File: config.mk
export PLATFORM = asap7
export DESIGN_NAME = serial_add_ctrl
export DESIGN_NICKNAME = d
export VERILOG_FILES = /design/src/rtl/serial_add_ctrl.sv
export SDC_FILE = /design/constraint.sdc
export NUM_CORES = 1
export LEC_CHECK = 0
export BUFFER_PORTS_ARGS = -buffer_cell BUFx4_ASAP7_75t_R
export CAP_MARGIN = 30
export CORE_ASPECT_RATIO = 2
export CORE_MARGIN = 0.75
export CORE_UTILIZATION = 61
export CORNER = WC
export CTS_CLUSTER_DIAMETER = 30
export CTS_CLUSTER_SIZE = 8
export DETAILED_ROUTE_END_ITERATION = 10
export PLACE_DENSITY = 0.95
export SLEW_MARGIN = 20
export SYNTH_ARGS = -nofsm -noshare
export SYNTH_HDL_FRONTEND = slang
export SYNTH_SLANG_ARGS = --single-unit
File: constraint.sdc
# times in ps, capacitances in fF
create_clock -name clk -period 810 [get_ports clk]
set_input_delay 81 -clock clk [delete_from_list [all_inputs] [get_ports clk]]
set_output_delay 81 -clock clk [all_outputs]
set_load 1 [all_outputs]
File: src/rtl/serial_add_ctrl.sv
// Bit-serial adder controller: one shared full-adder cell (two half adders + OR)
// walks a WIDTH-bit operand pair LSB first, one bit per clock, behind a start/done handshake.
module serial_add_ctrl #(
   parameter int WIDTH = 8
) (
   input  logic             clk,
   input  logic             rst,
   input  logic             start,
   input  logic [WIDTH-1:0] op_a,
   input  logic [WIDTH-1:0] op_b,
   input  logic             cin,
   output logic             busy,
   output logic             done,
   output logic [WIDTH-1:0] sum,
   output logic             cout,
   output logic [1:0]       dbg_state
);

   // Handshake: start is a request sampled on a rising edge and accepted only in
   // IDLE or DONE (operands and cin captured on that edge); done is a one-cycle
   // result-valid pulse and sum/cout stay stable until the next completion.

   localparam int CW = $clog2(WIDTH);
   localparam logic [CW-1:0] LAST = CW'(WIDTH - 1);

   typedef enum logic [1:0] {
      IDLE = 2'd0,
      RUN  = 2'd1,
      DONE = 2'd2
   } state_t;

   state_t           state, state_nxt;
   logic [WIDTH-1:0] a_sh, b_sh, s_sh;
   logic             carry_q;
   logic [CW-1:0]    cnt;

   logic ha1_s, ha1_c, ha2_c, bit_s, bit_c;
   logic last_bit, accept;

   // Full-adder cell built from two half adders and an OR.
   assign ha1_s = a_sh[0] ^ b_sh[0];
   assign ha1_c = a_sh[0] & b_sh[0];
   assign bit_s = ha1_s ^ carry_q;
   assign ha2_c = ha1_s & carry_q;
   assign bit_c = ha1_c | ha2_c;

   assign last_bit = (cnt == LAST);
   assign accept   = start && ((state == IDLE) || (state == DONE));

   always_ff @(posedge clk) begin
      if (rst) begin
         state <= IDLE;
      end else begin
         state <= state_nxt;
      end
   end

   always_comb begin
      state_nxt = state;
      case (state)
         IDLE:    if (start) state_nxt = RUN;
         RUN:     if (last_bit) state_nxt = DONE;
         DONE:    state_nxt = start ? RUN : IDLE;
         default: state_nxt = IDLE;
      endcase
   end

   always_comb begin
      busy      = (state == RUN);
      done      = (state == DONE);
      dbg_state = state;
   end

   // The counter is not advanced on the last bit so it only restarts via reload on start.
   always_ff @(posedge clk) begin
      if (rst) begin
         a_sh    <= '0;
         b_sh    <= '0;
         s_sh    <= '0;
         carry_q <= 1'b0;
         cnt     <= '0;
         sum     <= '0;
         cout    <= 1'b0;
      end else if (accept) begin
         a_sh    <= op_a;
         b_sh    <= op_b;
         carry_q <= cin;
         cnt     <= '0;
      end else if (state == RUN) begin
         a_sh    <= a_sh >> 1;
         b_sh    <= b_sh >> 1;
         s_sh    <= {bit_s, s_sh[WIDTH-1:1]};
         carry_q <= bit_c;
         if (last_bit) begin
            sum  <= {bit_s, s_sh[WIDTH-1:1]};
            cout <= bit_c;
         end else begin
            cnt <= cnt + CW'(1);
         end
      end
   end

endmodule
==> summary.md <==
For this design the static power due to leakage is 367 nW. For the number of H-tree levels, the log shows 2. After detailed routing, the average wire length per cell comes to 1.62 um. Counting flops and latches in the post-synthesis netlist gives 38. In this run the core area contains 34 standard-cell rows.

After detailed placement, the design holds a cell count of 278. For the final setup violation count, the log shows 0. Critical setup path kind: reg2out. After the first detailed-routing iteration, the DRC count stood at 86.

The tools report the initial core utilization as 0.634. Setup repair after global routing left no endpoint under its margin. CTS placed an instance of BUFx2_ASAP7_75t_R at the clock tree root. The tools report the area of the core region as 43.1 um^2.

Net count of the mapped netlist: 225. The tools report the source of the worst register-to-register timing path as dbg_state[1]$_SDFFE_PP0P_. The total overflow left after global routing is 0. Using the TritonRoute via totals, the vias-per-cell ratio works out to 6.45. The count of different cell masters after synthesis was 25; the area growth from synthesis to layout was 14.7%. Among all stages on the critical path, the largest delay is contributed by DFFHQNx1_ASAP7_75t_R. Entering global routing, the biggest net connects 34 pins. STA classifies the critical path endpoint as an output port.

The tool flagged a number of max-cap violations equal to 0. On the worst path, the slowest cell contributes a delay of 186 ps. In this run the critical register-to-register path is captured at sum[4]$_SDFFE_PP0P_.

The final clock period utilization by the worst path was 0.727; the count of port buffers added during placement was 32. The die is 11.0 um tall. Peak ir drop on the vdd network: 1.59 mV.

The kind of cell with the highest combined delay along the critical path is buffers and inverters. The tools report the data arrival time at the worst-slack endpoint as 508 ps. The part of the Yosys area used for sequential elements was 0.405; the maximum count of clock buffers along a single path was 2. STA puts the critical path data required time at 729 ps. The worst hold path terminates at b_sh[7]$_SDFFE_PP0P_. For the via count of the first global-routing pass, the log shows 1833. The post-route antenna net violation count is 0, and the total power divided by cell area is 3170 nW/um^2. The post-route DRC violation count was 0. The worst setup path is launched from a flip-flop.

Clock-pin slew was measured on the worst setup and hold paths at 53 ps. Across the routed clock network, the largest skew measured is 7.62 ps. The full die area was 68.4 um^2. The share of final-layout standard cells stronger than drive strength 1 came out at 0.303. The worst slew margin relative to its limit was 0.265. For the pin with the worst max-slew slack, the measured transition is 235 ps.

The time the worst path needs with I/O delays and setup came out at 589 ps. The leading cell type in the layout, fill and taps excluded is DFFHQNx1_ASAP7_75t_R. The run gives 0 as the post-cts resize count. The final number of hold-violating endpoints is 0, and the count of nets after finishing is 238.

The cell type with the largest total area after synthesis is DFFHQNx1_ASAP7_75t_R. Ranked by total cell area, the synthesized netlist is headed by DFFHQNx1_ASAP7_75t_R, AOI211x1_ASAP7_75t_R, AO32x1_ASAP7_75t_R, BUFx2_ASAP7_75t_R, INVx1_ASAP7_75t_R. The worst reg-to-reg setup slack is 326 ps, and the overall track demand over capacity in global routing is 0.0937. The final standard cell utilization of the core is 0.727, and the antenna cell count is 0.

Clock tree synthesis found a total of 38 sinks. Final-report max-slew violation count: 0. The synthesized area divided by synthesized cell count is 0.134 um^2. For the summed instance area of the synthesized netlist, the log shows 27.3 um^2. Type of the most critical hold path: in2reg. 33 I/O pins were placed. The layout has 199 filler cells.

The global-route wire length before repair came out at 794 um. The later pin in the worst-skew pair is clocked with a latency of 80 ps. The first-pass iteration count of the detailed router is 2, and the area share of the largest cell type after synthesis is 0.405.

Total half-perimeter wirelength after legalization and detailed placement: 326 um. Counting the buffers created by CTS gives 5. The signal on the critical path passes through INVx1 > BUFx2 > BUFx4.

The horizontal extent of the die works out to 6.23 um. The tools report the timing-limited maximum frequency as 1.70 GHz. The number of non-filler instances in the completed layout was 286; the total number of vias was 1845. The count of synthesis-stage warnings from yosys was 1; the cell depth of the worst min-delay path was 2. Hold repair after CTS inserted 0 buffers. The number of buffers inserted to repair setup after CTS is 0. Last weighted congestion value of the routability-driven placer: 0.499. For the final routed database, the setup TNS stands at 0 ps. The startpoint identified for the worst hold timing path is op_b[7]. The critical path contains buffers and inverters numbering 3 combined. The maximum fanout along the worst path works out to 32. Across all hold checks on the routed design, the worst slack comes to 55.1 ps. Instance count of the mapped netlist: 204. Leaving out fill and tap cells, the most frequent cells in the layout are DFFHQNx1_ASAP7_75t_R, INVx1_ASAP7_75t_R, BUFx4_ASAP7_75t_R.

TritonCTS built the clock tree. For the post-layout total power, the log shows 0.0000993 W. Measured in cells, the most critical reg-to-reg path has a length of 4. The flow ran to the end, and the final reports show no timing, DRC or antenna violations.

Total detailed-routing wirelength: 462 um.
==> where the power goes <==
| group | internal [W] | switching (W) |
|---|---|---|
| clock | 0.0000204 | 0.0000145 |
| sequential | 0.0000472 | 0.00000228 |
| combinational | 0.00000779 | 0.00000671 |
| total | 0.0000754 | 0.0000235 |
==> sequential cells by signal, indices dropped and copies added, names as in the netlist <==
name and count:
sum 8, cnt 3, carry_q 1, s_sh 7, dbg_state 2, a_sh 8
b_sh 8, cout 1
==> cell usage after synthesis <==
cell type / n
BUFx6f_ASAP7_75t_R: 3
OR3x1_ASAP7_75t_R: 9
FAx1_ASAP7_75t_R: 1
BUFx12f_ASAP7_75t_R: 1
AND4x1_ASAP7_75t_R: 9
OR4x1_ASAP7_75t_R: 1
AND2x2_ASAP7_75t_R: 11
NAND2x1_ASAP7_75t_R: 3
OR5x1_ASAP7_75t_R: 2
AOI211x1_ASAP7_75t_R: 22
NAND2x2_ASAP7_75t_R: 1
DFFHQNx1_ASAP7_75t_R: 38
AO21x1_ASAP7_75t_R: 7
OA21x2_ASAP7_75t_R: 4
INVx1_ASAP7_75t_R: 32
NOR3x1_ASAP7_75t_R: 1
BUFx2_ASAP7_75t_R: 20
AOI21x1_ASAP7_75t_R: 1
OA211x2_ASAP7_75t_R: 6
BUFx3_ASAP7_75t_R: 4
AO32x1_ASAP7_75t_R: 15
NOR2x1_ASAP7_75t_R: 1
AND3x1_ASAP7_75t_R: 8
INVx2_ASAP7_75t_R: 2
OAI21x1_ASAP7_75t_R: 2
==> metrics by stage <==
step	worst slack (ps)	area, um^2
detailed placement	330	30.2
global route	203	31.3
floorplan	480	27.3
CTS	226	31.3
global placement	338	30.2
finish	221	31.3
==> kinds of logic after synthesis <==
logic type | count (synthesis) | share of synthesized area
DFF | 38 | 0.405
AOI/OAI and AO/OA | 57 | 0.281
buffers and inverters | 62 | 0.147
and+or+nand+nor | 46 | 0.159
adders and majority gates | 1 | 0.00747
==> worst max path at each step <==
stage	from	endpoint	slack (ps)	cells past startpoint
5_1_grt	dbg_state[0]$_SDFFE_PP0P_	dbg_state[0]	203	3
2_1_floorplan	dbg_state[0]$_SDFFE_PP0P_	busy	480	4
3_3_place_gp	dbg_state[0]$_SDFFE_PP0P_	dbg_state[0]	338	3
6_report	dbg_state[0]$_SDFFE_PP0P_	dbg_state[0]	221	3
4_1_cts	dbg_state[0]$_SDFFE_PP0P_	dbg_state[0]	226	3
3_5_place_dp	dbg_state[0]$_SDFFE_PP0P_	dbg_state[0]	330	3
==> area by class of cell <==
type,count,area [um^2],area share
Multi-Input combinational cell,104,12.2,0.390
Clock buffer,8,1.12,0.0358
Inverter,34,1.52,0.0484
Timing Repair Buffer,34,3.41,0.109
Tap cell,68,1.98,0.0633
Sequential cell,38,11.1,0.353
==> per-layer routing <==
metal	track usage	vias up	wire length (um)
M7	0	-	0
M6	0	0	0
M5	0.0426	0	19
M4	0.0328	23	35
M3	0.200	98	259
M2	0.177	992	148
M1	-	732	-
Note: power is estimated with default switching activity, not from simulation.
